$ cat src/rtl/result_scan_display_pkg.sv
// Shared definitions for the result scan display.
//   state_e    capture FSM encoding
//   SEG_DASH   glyph shown while no result has been captured
//   SEG_BLANK  all segments off (blanked leading zero)
//   RESULT_W   width of the accelerator result
package result_scan_display_pkg;

   typedef enum logic [1:0] {
      StWaitDone = 2'd0,
      StAck      = 2'd1,
      StWaitClr  = 2'd2
   } state_e;

   localparam logic [6:0] SEG_DASH  = 7'b0111111;
   localparam logic [6:0] SEG_BLANK = 7'h7F;
   localparam int unsigned RESULT_W = 18;

endpackage

$ cat src/rtl/result_scan_display_hex_seg_decode.sv
// Combinational hex to 7-segment decoder, active-low, segment order {g,f,e,d,c,b,a}.
//   hex  in   4  nibble to display
//   seg  out  7  active-low segment pattern
module hex_seg_decode
   import result_scan_display_pkg::*;
(
   input  logic [3:0] hex,
   output logic [6:0] seg
);

   always_comb begin
      seg = 7'b1000000;
      case (hex)
         4'h0: seg = 7'b1000000;
         4'h1: seg = 7'b1111001;
         4'h2: seg = 7'b0100100;
         4'h3: seg = 7'b0110000;
         4'h4: seg = 7'b0011001;
         4'h5: seg = 7'b0010010;
         4'h6: seg = 7'b0000010;
         4'h7: seg = 7'b1111000;
         4'h8: seg = 7'b0000000;
         4'h9: seg = 7'b0010000;
         4'hA: seg = 7'b0001000;
         4'hB: seg = 7'b0000011;
         4'hC: seg = 7'b1000110;
         4'hD: seg = 7'b0100001;
         4'hE: seg = 7'b0000110;
         4'hF: seg = 7'b0001110;
         default: seg = SEG_BLANK;
      endcase
   end

endmodule

$ cat src/rtl/result_scan_display.sv
// Captures the exponent accelerator result on done, acknowledges it with a one-cycle
// read pulse, and shows result[17:4] on a 4-digit multiplexed common-anode display.
//   clk    in   1   system clock
//   rst    in   1   synchronous active-high reset
//   done   in   1   result-available level
//   ready  in   1   accelerator idle flag (does not change the display)
//   q_in   in   18  result; bits [3:0] are fraction and not displayed
//   read   out  1   one-cycle acknowledge
//   valid  out  1   a result has been captured since reset
//   seg    out  7   active-low segments {g..a}
//   an     out  4   active-low one-hot digit enable, an[0] rightmost
module result_scan_display
   import result_scan_display_pkg::*;
#(
   parameter int unsigned REFRESH_W = 16,
   parameter bit          BLANK_LZ  = 1'b0
) (
   input  logic                clk,
   input  logic                rst,
   input  logic                done,
   input  logic                ready,
   input  logic [RESULT_W-1:0] q_in,
   output logic                read,
   output logic                valid,
   output logic [6:0]          seg,
   output logic [3:0]          an
);

   state_e                state_q, state_d;
   logic                  capture;
   logic [RESULT_W-1:0]   result_q;
   logic                  valid_q, read_q;
   logic [REFRESH_W-1:0]  presc_q;
   logic [1:0]            idx_q, idx_nxt;
   logic [3:0]            an_q, an_nxt;
   logic [6:0]            seg_q, seg_nxt, glyph;
   logic [3:0]            d0, d1, d2, d3, nib;
   logic                  lz, wrap;

   // ready and the fraction bits have no visible effect on the display.
   logic unused_ok;
   assign unused_ok = ^{ready, result_q[3:0]};

   // Capture FSM: WAIT_CLR holds off until done drops so a held result is taken once.
   always_comb begin
      state_d = state_q;
      capture = 1'b0;
      unique case (state_q)
         StWaitDone: begin
            if (done) begin
               capture = 1'b1;
               state_d = StAck;
            end
         end
         StAck:     state_d = StWaitClr;
         StWaitClr: if (!done) state_d = StWaitDone;
         default:   state_d = StWaitDone;
      endcase
   end

   assign d0 = result_q[7:4];
   assign d1 = result_q[11:8];
   assign d2 = result_q[15:12];
   assign d3 = {2'b00, result_q[17:16]};

   assign wrap    = &presc_q;
   assign idx_nxt = idx_q + 2'd1;
   assign an_nxt  = ~(4'b0001 << idx_nxt);

   // Digit mux and leading-zero detect for the digit about to be shown.
   always_comb begin
      nib = d0;
      lz  = 1'b0;
      unique case (idx_nxt)
         2'd0: nib = d0;
         2'd1: begin
            nib = d1;
            lz  = (d3 == 4'd0) && (d2 == 4'd0) && (d1 == 4'd0);
         end
         2'd2: begin
            nib = d2;
            lz  = (d3 == 4'd0) && (d2 == 4'd0);
         end
         2'd3: begin
            nib = d3;
            lz  = (d3 == 4'd0);
         end
         default: nib = d0;
      endcase
   end

   hex_seg_decode u_dec (
      .hex (nib),
      .seg (glyph)
   );

   always_comb begin
      seg_nxt = glyph;
      if (!valid_q) begin
         seg_nxt = SEG_DASH;
      end else if (BLANK_LZ && lz) begin
         seg_nxt = SEG_BLANK;
      end
   end

   // an and seg load on the same edge so a slot never shows a stale glyph.
   always_ff @(posedge clk) begin
      if (rst) begin
         state_q  <= StWaitDone;
         read_q   <= 1'b0;
         valid_q  <= 1'b0;
         result_q <= '0;
         presc_q  <= '0;
         idx_q    <= 2'd0;
         an_q     <= 4'b1110;
         seg_q    <= SEG_DASH;
      end else begin
         state_q <= state_d;
         read_q  <= (state_d == StAck);
         if (capture) begin
            result_q <= q_in;
            valid_q  <= 1'b1;
         end
         presc_q <= presc_q + 1'b1;
         if (wrap) begin
            idx_q <= idx_nxt;
            an_q  <= an_nxt;
            seg_q <= seg_nxt;
         end
      end
   end

   assign read  = read_q;
   assign valid = valid_q;
   assign seg   = seg_q;
   assign an    = an_q;

endmodule

$ cat config.mk
export PLATFORM = ihp-sg13g2
export DESIGN_NAME = result_scan_display
export DESIGN_NICKNAME = d
export VERILOG_FILES = /design/src/rtl/result_scan_display_pkg.sv /design/src/rtl/result_scan_display_hex_seg_decode.sv /design/src/rtl/result_scan_display.sv
export SDC_FILE = /design/constraint.sdc
export NUM_CORES = 1
export LEC_CHECK = 0
export ABC_AREA = 1
export BUFFER_PORTS_ARGS = -buffer_cell sg13g2_buf_2
export CORE_ASPECT_RATIO = 0.9
export CORE_MARGIN = 22
export CORE_UTILIZATION = 52
export CTS_BUF_LIST = sg13g2_buf_4
export CTS_CLUSTER_SIZE = 6
export DETAILED_ROUTE_END_ITERATION = 6
export PLACE_DENSITY = 0.82
export SLEW_MARGIN = 0
export SYNTH_ARGS = -nofsm -noshare
export SYNTH_HDL_FRONTEND = slang
export SYNTH_SLANG_ARGS = --single-unit
$ cat constraint.sdc
create_clock -name clk -period 1.4 [get_ports clk]
set_input_delay 0.21 -clock clk [delete_from_list [all_inputs] [get_ports clk]]
set_output_delay 0.21 -clock clk [all_outputs]
set_load 0.01 [all_outputs]
# Word level (Yosys, flattened, before mapping)
# Memory sizes are Yosys's and may differ from the RTL's.
# Index checks and enable logic that the tools add are counted.
[word_totals] reg_bits=51 rom_bits=112 inputBits=22 output_inout_bits=13 elab_cells=29 memories=1
[mem_list] name="(no name shown)" depth=16 word_bits=7 rd=1 rd_ports_with_merged_regs=0 write_ports=0 line_no="result_scan_display_hex_seg_decode.sv:13" rtl="case (hex)"
[classes] n_addsub=2 n_eq_ne=6 n_shift=1 n_mux=7 bitwise_logic=1 reduce_logical=3
[ops] operator="16-bit by 1-bit adder with 16-bit output (second input constant)" n=1
[ops] operator="4-bit one-hot mux with 4 select lines" n=1
[ops] operator="16-bit AND reduction" n=1
[ops] operator="7-bit two-way mux" n=1
[ops] operator="2-bit by 1-bit == test with 1-bit output (second input constant)" n=3
[ops] operator="2-bit == test (second input constant)" n=3
[ops] operator="2-bit one-hot mux with 3 select lines" n=1
[ops] operator="2-bit logical NOT" n=2
[ops] operator="2-bit two-way mux" n=2
[ops] operator="4-bit inverter" n=1
[ops] operator="1-bit by 2-bit left shift with 4-bit output (first input constant)" n=1
[ops] operator="2-bit by 1-bit adder with 2-bit output (second input constant)" n=1
[ops] operator="1-bit two-way mux" n=2

# Logic depth before layout (Yosys ltp)
# Gate-level depths: netlist of run 1.
# An unclocked memory read counts as a cell.
[depth] depth_word=5 depth_mapped=12 mapped_depth_nobuf=12

# Modules after synthesis
# Synthesis of run 1 repeated with hierarchy kept, for this count alone.
[hier_totals] hier_cells=283 area_unflattened_um2=4223.8
[by_module_without_submodules] module="result_scan_display" n_inst=1 cells_each=249 area_each_um2=3893.6 seq_area_each_um2=2253.5
[by_module_without_submodules] module="hex_seg_decode" n_inst=1 cells_each=34 area_each_um2=330.1 seq_area_each_um2=0.0

# Worst setup path before layout of run 1
# Ideal clock, no wire load.
[synth_timing] path_type="reg-to-reg" startpoint="register presc_q[0]" endpoint="register seg_q[2] (netlist: seg[2])" arrival_ps=1342 slack_ps=-62 path_stages_with_launch=12 n_path_buf=2 synth_period_minus_slack_ps=1462 path_cell_list="dfrbpq_1 -> nand2_2 -> nor3_2 -> nand4_1 -> nor3_2 -> nand4_1 -> nor3_2 -> nand3_1 -> buf_4 -> buf_4 -> a21oi_2 -> nand2b_1"
[synth_via] elab_chain_len=1
[synth_rtl] element="start, declared" line_no="result_scan_display.sv:33" rtl="logic [REFRESH_W-1:0] presc_q;"
[synth_rtl] element="start signal, assigned" line_no="result_scan_display.sv:124" rtl="presc_q <= presc_q + 1'b1;"
[synth_rtl] element="16-bit AND reduction" line_no="result_scan_display.sv:66" rtl="assign wrap = &presc_q;"
[synth_rtl] element="end signal, assigned" line_no="result_scan_display.sv:128" rtl="seg_q <= seg_nxt;"
[synth_rtl] element="end, declared" line_no="result_scan_display.sv:36" rtl="logic [6:0] seg_q, seg_nxt, glyph;"
# Every way passes these cells.
# A chain may end at the register's enable or synchronous reset.

# Final worst setup path of run 1
[layout_timing] startpoint="register presc_q[1]" endpoint="register seg_q[2] (netlist: seg[2])"
# Same word-level chain as after synthesis.

==> impl_metrics.json, run 1 <==
{
  "status": "finished with violations",
  "violations": "negative setup slack",
  "top_usage_layer": "Metal2",
  "cts_made_buffers": 9,
  "fin_total_pwr_mw": 2.50,
  "clk_latency_ns": 0.23,
  "drcViolationCount": 0,
  "gp_congestion": 0.506,
  "ys_seq_area_share_pct": 55.1,
  "num_antenna_cells": 0,
  "num_vias": 1964,
  "worst_pin_slew_ns": 0.214,
  "clk_path_buf_depth": 2,
  "grt_pass1_vias": 1994,
  "tap_cells": 0,
  "grtUsagemetal4_pct": 0,
  "cp_cell_sequence": "nand2_2, nor3_2, nand4_1, nor3_2, nand4_1, nor3_2, nand3_1, buf_2, buf_8, nor2b_2, nand2b_1",
  "yosysWarnings": 1,
  "yosysUniqueCellTypes": 22,
  "drive_gt1_share_pct": 18.7,
  "cp_max_fo": 8,
  "setup_ws_ns": -0.0501,
  "finalNetCount": 402,
  "drv_fanout": 0,
  "skew_ns": 0.00491,
  "min_period_over_period_pct": 104,
  "cts.sinks": 46,
  "postSynthCellCount": 270,
  "h-tree-depth": 3,
  "ios": 35,
  "cellLeakagePower_nw": 186,
  "via_per_inst": 5.17,
  "track_usage_pct": 5.71,
  "place_hpwl_um": 5370,
  "irDropWorstVdd_uv": 5260,
  "port_buffers": 29,
  "start_util_pct": 52.8,
  "dieWidth_um": 138,
  "seqCellArea_um2": 2260,
  "layout_min_cycle_time_ns": 1.45,
  "worstSetupPathType": "reg -> reg",
  "cts_tree": "built",
  "multiInputGateArea_um2": 1570,
  "cp_common_cell": "nor3_2",
  "synthToLayoutAreaGrowth_pct": 25.3,
  "hp-class": "in -> reg",
  "grt.overflow.total": 0,
  "rsz0062_at_grt": "yes",
  "postRouteWirelength_um": 6870,
  "grt_pass1_wl_um": 11300,
  "relSlewSlack_pct": 91.5,
  "critical_path_arrival_ns": 1.56,
  "clk_pin_slew_ns": 0.04,
  "endpoint_kind": "flip-flop",
  "dieArea_um2": 17600,
  "grt_antenna_before_repair": 0,
  "synth_area_per_cell_um2": 15.2,
  "ys_ff_latch": 46,
  "first_iter_violations": 91,
  "start_kind": "flip-flop",
  "cp.required_ns": 1.51,
  "drv_slew": 0,
  "die-height_um": 128,
  "ant_nets": 0,
  "grt.metal3_usage_pct": 8.51,
  "rows": 22,
  "max_freq_mhz": 690,
  "cp_slowest_stage_delay_ns": 0.19,
  "dr.pass1.iters": 4,
  "core_area_um2": 7740,
  "cts-root-buf": "buf_4",
  "fillers": 395,
  "syn_area_um2": 4090,
  "setup-tns-final_ns": -0.297,
  "grt_max_degree": 9,
  "hold_viol": 0,
  "finalSetupViolCount": 8,
  "cpMaxStageDelayCell": "dfrbpq_2",
  "grt_use_metal2_pct": 15.4,
  "power_density_nw_per_um2": 488,
  "post_drt_wl_per_cell_um": 18.1,
  "cap_viol_max_count": 0,
  "preCtsSetupSlack_ns": -0.0522
}
-- Yosys cell counts --
master    instances  share of area, %
nand3b_1          2              0.62
a22oi_1           3              0.80
a221oi_1          1              0.35
nand2_1          29               5.1
o21ai_1          19               4.2
nand4_1          11               2.9
nor3_1           14               3.1
dfrbpq_1         46                55
nand3_1          11               2.4
buf_2             1              0.22
nor2_1           36               6.4
nand2_2           1              0.27
tiehi             1              0.18
nand2b_1          6               1.3
or3_1             1              0.31
nor2b_1           7               1.6
buf_4             2              0.71
a21oi_2           2              0.71
inv_1            40               5.3
a21oi_1          25               5.5
buf_1             9               1.6
nor3_2            3               1.2
-- final cells by class --
type / instances / area share, %
Timing Repair Buffer: 66 / 11.6
Clock buffer: 9 / 2.55
Multi-Input combinational cell: 171 / 30.7
Clock inverter: 2 / 0.212
Tie cell: 46 / 6.51
Sequential cell: 46 / 44.1
Inverter: 40 / 4.39
-- flip-flops by register name (all words and copies together), names as in the netlist --
| signal | flops |
|---|---|
| idx_q | 2 |
| valid | 1 |
| result_q | 14 |
| an | 4 |
| presc_q | 16 |
| seg | 7 |
| state_q | 2 |
-- worst paths after layout --
path	from	end	slack, ns	cells past startpoint
setup reg to reg	presc_q[1]$_SDFF_PP0_	seg[2]$_SDFFE_PP1P_	-0.05	11
hold reg to reg	result_q[14]$_SDFFE_PP0P_	result_q[14]$_SDFFE_PP0P_	0.29	2
setup / recovery	presc_q[1]$_SDFF_PP0_	seg[2]$_SDFFE_PP1P_	-0.05	11
hold / removal	rst	presc_q[7]$_SDFF_PP0_	0.18	2
-- cell usage in the layout, fill, tap and decap left out, drive strengths merged --
master | Yosys | layout
or3 | 1 | 1
nor3 | 17 | 17
buf | 12 | 75
nand4 | 11 | 11
nor2 | 36 | 36
nor2b | 7 | 7
tiehi | 1 | 46
nand3b | 2 | 2
nand3 | 11 | 11
a221oi | 1 | 1
inv | 40 | 42
a21oi | 27 | 27
nand2 | 30 | 30
o21ai | 19 | 19
nand2b | 6 | 6
dfrbpq | 46 | 46
a22oi | 3 | 3
-- per-stage QoR --
| stage | instance area, µm² | utilization (%) | hold WS (ns) | instances |
|---|---|---|---|---|
| finish | 5130 | 66.2 | 0.180 | 380 |
| CTS | 5040 | 65.1 | 0.177 | 381 |
| global route | 5130 | 66.2 | 0.166 | 380 |
| global placement | 4810 | 62.2 | 0.279 | 362 |
| floorplan | 4430 | - | 0.247 | 315 |
| detailed placement | 4810 | 62.2 | 0.283 | 362 |
-- per-layer routing --
layer	wire (µm)	part of all wire (%)
Metal5	2	0.029
Metal2	3870	56
Metal3	2880	42
Metal4	118	1.7
-- cells by family (layout without fill, tap and decap cells) --
logic type,Yosys count,in the layout,synth area share [%]
other,1,46,0.177
AO/OA/AOI/OAI,50,50,11.6
AND/OR/NAND/NOR,121,121,25.3
flip-flops,46,46,55.1
buffers and inverters,52,117,7.85
-- critical path: cells and delay by family (launching register included) --
kind                   cells  cell delay [ns]
DFF                        1             0.19
buffers and inverters      2             0.20
and+or+nand+nor            9             0.93
-- report_power, final --
group | total (mW) | internal, mW | switching, mW
Sequential | 1.81 | 1.79 | 0.0153
Combinational | 0.177 | 0.0677 | 0.109
Clock | 0.513 | 0.240 | 0.273
Total | 2.50 | 2.10 | 0.397
-- timing repair --
item / CTS / global route
setup endpoints to repair: 10 / 19
pin swaps: 1 / 9
hold buffers: 0 / 0
setup buffers: 8 / 4
resized for setup: 7 / 20
Note: power is estimated with default switching activity, not from simulation.
==> run 2, diff against run 1 <==
--- a/config.mk
+++ b/config.mk
@@ -9,11 +9,11 @@
 export BUFFER_PORTS_ARGS = -buffer_cell sg13g2_buf_2
 export CORE_ASPECT_RATIO = 0.9
 export CORE_MARGIN = 22
-export CORE_UTILIZATION = 52
+export CORE_UTILIZATION = 35
 export CTS_BUF_LIST = sg13g2_buf_4
 export CTS_CLUSTER_SIZE = 6
 export DETAILED_ROUTE_END_ITERATION = 6
-export PLACE_DENSITY = 0.82
+export PLACE_DENSITY = 0.59
 export SLEW_MARGIN = 0
 export SYNTH_ARGS = -nofsm -noshare
 export SYNTH_HDL_FRONTEND = slang
==> impl_metrics.json, run 2 (synthesis results as in run 1) <==
{
  "top_register": "presc_q",
  "ios": 35,
  "intPower_mw": 2.12,
  "hold_viol": 0,
  "drive_gt1_share_pct": 19.2,
  "skew_ns": 0.00552,
  "power_density_nw_per_um2": 482,
  "dieWidth_um": 158,
  "via_per_inst": 4.88,
  "postRouteWirelength_um": 7100,
  "die-height_um": 147,
  "cp_max_fo": 8,
  "switching_share_pct": 16.5,
  "finalSetupViolCount": 16,
  "cpMaxStageDelayCell": "dfrbpq_1",
  "start_util_pct": 36.6,
  "rsz0062_at_grt": "yes",
  "tap_cells": 0,
  "wl_metal2_um": 4150,
  "irDropWorstVdd_uv": 5510,
  "setup_ws_ns": -0.106,
  "drv_fanout": 0,
  "cp.required_ns": 1.52,
  "finalNetCount": 413,
  "layout_min_cycle_time_ns": 1.51,
  "cts_tree": "built",
  "clk_pin_slew_ns": 0.05,
  "h-tree-depth": 3,
  "cellLeakagePower_nw": 387,
  "synthToLayoutAreaGrowth_pct": 28.6,
  "fin_util_pct": 47.1,
  "port_buffers": 29,
  "start_kind": "flip-flop",
  "endpoint_kind": "flip-flop",
  "cap_viol_max_count": 0,
  "drcViolationCount": 0,
  "clkPwrFrac_pct": 21.6,
  "gp_congestion": 0.494,
  "metal3_length_um": 2890,
  "num_antenna_cells": 0,
  "post_drt_wl_per_cell_um": 17.9,
  "min_period_over_period_pct": 108,
  "hp-class": "in -> reg",
  "cts-root-buf": "buf_4",
  "critical_path_arrival_ns": 1.63,
  "stdcell_count": 396,
  "violations": "negative setup slack",
  "dr.pass1.iters": 4,
  "grt.overflow.total": 0,
  "dpl.cell_count": 370,
  "relSlewSlack_pct": 92.3,
  "final_cell_mix": "tiehi, inv_1, dfrbpq_1, buf_2, buf_1",
  "rows": 26,
  "r2r_setup_slack_ns": -0.11,
  "core_area_um2": 11200,
  "cts.sinks": 46,
  "drv_slew": 0,
  "first_iter_violations": 85,
  "clk_latency_ns": 0.23,
  "cts_made_buffers": 9,
  "setup-tns-final_ns": -0.976,
  "postCtsHoldBufs": 0,
  "grt_pass1_wl_um": 11400,
  "ant_nets": 0,
  "dieArea_um2": 23200,
  "worst_pin_slew_ns": 0.192,
  "num_vias": 1932,
  "preCtsSetupSlack_ns": -0.103,
  "max_freq_mhz": 664,
  "cp_cell_sequence": "inv_2, nor3_2, nand4_1, buf_2, nor3_2, nand4_1, buf_2, nor3_2, nand3_1, buf_2, buf_8, nor2b_1, nand2b_1",
  "metal4WireLength_um": 65,
  "grt_pass1_vias": 1974,
  "track_usage_pct": 4.38,
  "worstSetupPathType": "reg -> reg",
  "clk_path_buf_depth": 2,
  "netSwitchingPower_mw": 0.419,
  "seqPwrFrac_pct": 71.3,
  "place_hpwl_um": 5480,
  "cp_slowest_stage_delay_ns": 0.19,
  "final_common_cell": "tiehi",
  "combPwrFrac_pct": 7.0,
  "status": "finished with violations",
  "grt_antenna_before_repair": 0,
  "grt_max_degree": 9,
  "largest_reg_flops": 16
}
[run 2: cell types whose count changed in the layout (fill, tap and decap cells not counted), moves of 2 or more]
cell,before,now
buf_2,32,36
nor2b_1,4,6
a21oi_2,5,3
a21oi_1,22,24
nand2_1,25,21
buf_1,30,35
inv_1,40,44
nor2b_2,3,1
nand2_2,5,9
buf_8,3,5
[run 2: layout make-up]
| class | instances | area [µm²] |
|---|---|---|
| clock inverter | 7 | 38.1 |
| inverter | 40 | 227 |
| sequential | 46 | 2260 |
| fill | 691 | 5920 |
| tie | 46 | 334 |
| clock buffer | 9 | 131 |
| multi-input combinational | 171 | 1560 |
| timing repair buffer | 77 | 713 |
[run 2: timing repair]
action	4_1_cts	5_1_grt
pin swaps	4	5
resized for setup	13	17
gates cloned	0	0
setup buffers	9	4
endpoints found under the hold margin	0	0
setup endpoints to repair	15	19
[run 2: per-stage QoR]
step           instance area (µm²)  hold slack [ns]  power [mW]
2_1_floorplan                 4430            0.247        1.94
3_3_place_gp                  4870            0.279        2.00
3_5_place_dp                  4870            0.283        2.01
4_1_cts                       5150            0.160        2.56
5_1_grt                       5260            0.154        2.64
6_report                      5260            0.163        2.54
[run 2: power groups by stage]
stage	registers (mW)	logic [mW]	clock network (mW)
after floorplan	1.83	0.115	0
after detailed placement	1.83	0.175	0
after global placement	1.83	0.172	0
after global routing	1.81	0.205	0.623
final	1.81	0.179	0.548
after CTS	1.81	0.177	0.574
[run 2: worst paths after layout]
check | from | depth (start not counted) | endpoint
worst min-delay path | rst | 2 | valid$_SDFFE_PP0P_
worst min register to register | result_q[10]$_SDFFE_PP0P_ | 2 | result_q[10]$_SDFFE_PP0P_
worst max-delay path | presc_q[2]$_SDFF_PP0_ | 13 | seg[5]$_SDFFE_PP1P_
worst max register to register | presc_q[2]$_SDFF_PP0_ | 13 | seg[5]$_SDFFE_PP1P_
[run 2: critical path: cells and delay by family (launching register included)]
family	cells	cell delay, ns
buffers and inverters	5	0.47
AND/OR/NAND/NOR	8	0.75
flip-flops	1	0.19
[run 2: layer usage]
layer,track usage [%],vias to the layer above,part of all wire (%)
Metal5,0,-,0
Metal4,0,0,0.91
Metal3,7.15,14,41
Metal2,10.7,797,58
Metal1,-,1121,-
==> run 3, diff against run 2 <==
--- a/config.mk
+++ b/config.mk
@@ -13,6 +13,7 @@
 export CTS_BUF_LIST = sg13g2_buf_4
 export CTS_CLUSTER_SIZE = 6
 export DETAILED_ROUTE_END_ITERATION = 6
+export MAX_ROUTING_LAYER = Metal4
 export PLACE_DENSITY = 0.59
 export SLEW_MARGIN = 0
 export SYNTH_ARGS = -nofsm -noshare
==> impl_metrics.json, run 3 (synthesis results as in run 1) <==
{
  "track_usage_pct": 6.04,
  "cap_viol_max_count": 0,
  "ant_nets": 0,
  "skew_ns": 0.00708,
  "cts.sinks": 46,
  "finalSetupViolCount": 16,
  "num_vias": 1939,
  "core_area_um2": 11200,
  "final_cell_mix": "tiehi, inv_1, dfrbpq_1, buf_2, buf_1",
  "endpoint_kind": "flip-flop",
  "layout_min_cycle_time_ns": 1.50,
  "worst_pin_slew_ns": 0.188,
  "h-tree-depth": 3,
  "grt_max_degree": 9,
  "setup-tns-final_ns": -0.986,
  "top_register": "presc_q",
  "die-height_um": 147,
  "grt.overflow.total": 0,
  "ff2ff_path_depth": 13,
  "largest_reg_flops": 16,
  "start_util_pct": 36.6,
  "postRouteWirelength_um": 7050,
  "cp-startpoint": "presc_q[2]$_SDFF_PP0_",
  "clk_path_buf_depth": 2,
  "fillers": 690,
  "relSlewSlack_pct": 92.5,
  "tap_cells": 0,
  "cellLeakagePower_nw": 388,
  "irDropWorstVdd_uv": 5500,
  "cp_max_fo": 8,
  "max_freq_mhz": 665,
  "cts-root-buf": "buf_4",
  "dieArea_um2": 23200,
  "finalNetCount": 412,
  "start_kind": "flip-flop",
  "fin_util_pct": 46.8,
  "drive_gt1_share_pct": 19.0,
  "dr.pass1.iters": 4,
  "setup_ws_ns": -0.104,
  "final_common_cell": "tiehi",
  "drv_fanout": 0,
  "clk_pin_slew_ns": 0.05,
  "r2r-end": "seg[5]$_SDFFE_PP1P_",
  "grt_pass1_wl_um": 11400,
  "preCtsSetupSlack_ns": -0.103,
  "synthToLayoutAreaGrowth_pct": 27.9,
  "grt_pass1_vias": 1995,
  "r2r_setup_slack_ns": -0.10,
  "status": "finished with violations",
  "min_period_over_period_pct": 107,
  "gp_congestion": 0.608,
  "num_antenna_cells": 0,
  "port_buffers": 29,
  "cts_made_buffers": 9,
  "cts_tree": "built",
  "via_per_inst": 4.91,
  "first_iter_violations": 68,
  "place_hpwl_um": 5480,
  "worstReg2RegStart": "presc_q[2]$_SDFF_PP0_",
  "hold_viol": 0,
  "rsz0062_at_grt": "yes",
  "violations": "negative setup slack",
  "drcViolationCount": 0,
  "rows": 26,
  "clk_latency_ns": 0.24,
  "grt_antenna_before_repair": 0,
  "power_density_nw_per_um2": 484,
  "ios": 35,
  "worstSetupPathType": "reg -> reg",
  "cp.required_ns": 1.52,
  "cp-endpoint": "seg[5]$_SDFFE_PP1P_",
  "dieWidth_um": 158,
  "post_drt_wl_per_cell_um": 17.8,
  "drv_slew": 0,
  "critical_path_arrival_ns": 1.62,
  "hp-class": "in -> reg"
}
run 3: cell count changes in the layout (fill, tap and decap cells not counted), sizes merged:
cell,before,now
buf,86,85
run 3: timing repair:
action                                  CTS  global route
endpoints found under the hold margin     0             0
setup buffers                             9             4
cloned                                    0             0
gates resized for setup                  13            15
endpoints found under the setup margin   15            19
hold buffers                              0             0
pin swaps                                 4             2
run 3: worst max-delay path: stages, from the launching register on:
cell and delay (ns):
dfrbpq_1 0.19, inv_2 0.04, nor3_2 0.10, nand4_1 0.11, buf_2 0.11, nor3_2 0.09
nand4_1 0.10, buf_2 0.11, nor3_2 0.10, nand3_1 0.11, buf_2 0.11, buf_8 0.09
nor2b_1 0.06, nand2b_1 0.08
run 3: how the worst min path moves through the flow:
stage	from	slack (ns)	endpoint	cells after the start
detailed placement	result_q[17]$_SDFFE_PP0P_	0.28	result_q[17]$_SDFFE_PP0P_	2
global placement	result_q[10]$_SDFFE_PP0P_	0.28	result_q[10]$_SDFFE_PP0P_	2
floorplan	presc_q[0]$_SDFF_PP0_	0.25	presc_q[0]$_SDFF_PP0_	1
finish	rst	0.16	valid$_SDFFE_PP0P_	2
CTS	q_in[8]	0.16	result_q[8]$_SDFFE_PP0P_	3
global route	q_in[8]	0.16	result_q[8]$_SDFFE_PP0P_	3
run 3: area by class of cell:
cell class | count | area, µm² | area share, %
clock inverter | 7 | 38.1 | 0.728
clock buffer | 9 | 131 | 2.50
timing repair buffer | 76 | 684 | 13.1
inverter | 40 | 227 | 4.33
tie | 46 | 334 | 6.38
multi-input combinational | 171 | 1560 | 29.9
sequential | 46 | 2260 | 43.1
run 3: where the power goes:
part | total, mW | internal [mW] | switching [mW]
Sequential | 1.81 | 1.79 | 0.0151
Clock | 0.548 | 0.251 | 0.296
Combinational | 0.178 | 0.0706 | 0.107
run 3: per-layer routing:
layer | vias up | routed length [µm] | track usage, % | share of wire (%)
Metal5 | - | 0 | - | 0
Metal4 | 0 | 63 | 0 | 0.89
Metal1 | 1120 | - | - | -
Metal2 | 803 | 4110 | 10.9 | 58
Metal3 | 16 | 2870 | 7.01 | 41
run 3: per-stage QoR:
stage | instances | hold WS, ns | total power [mW] | instance area, µm²
2_1_floorplan | 315 | 0.247 | 1.94 | 4430
3_3_place_gp | 370 | 0.279 | 2.00 | 4870
3_5_place_dp | 370 | 0.283 | 2.01 | 4870
4_1_cts | 395 | 0.160 | 2.56 | 5150
5_1_grt | 395 | 0.157 | 2.64 | 5230
6_report | 395 | 0.162 | 2.53 | 5230
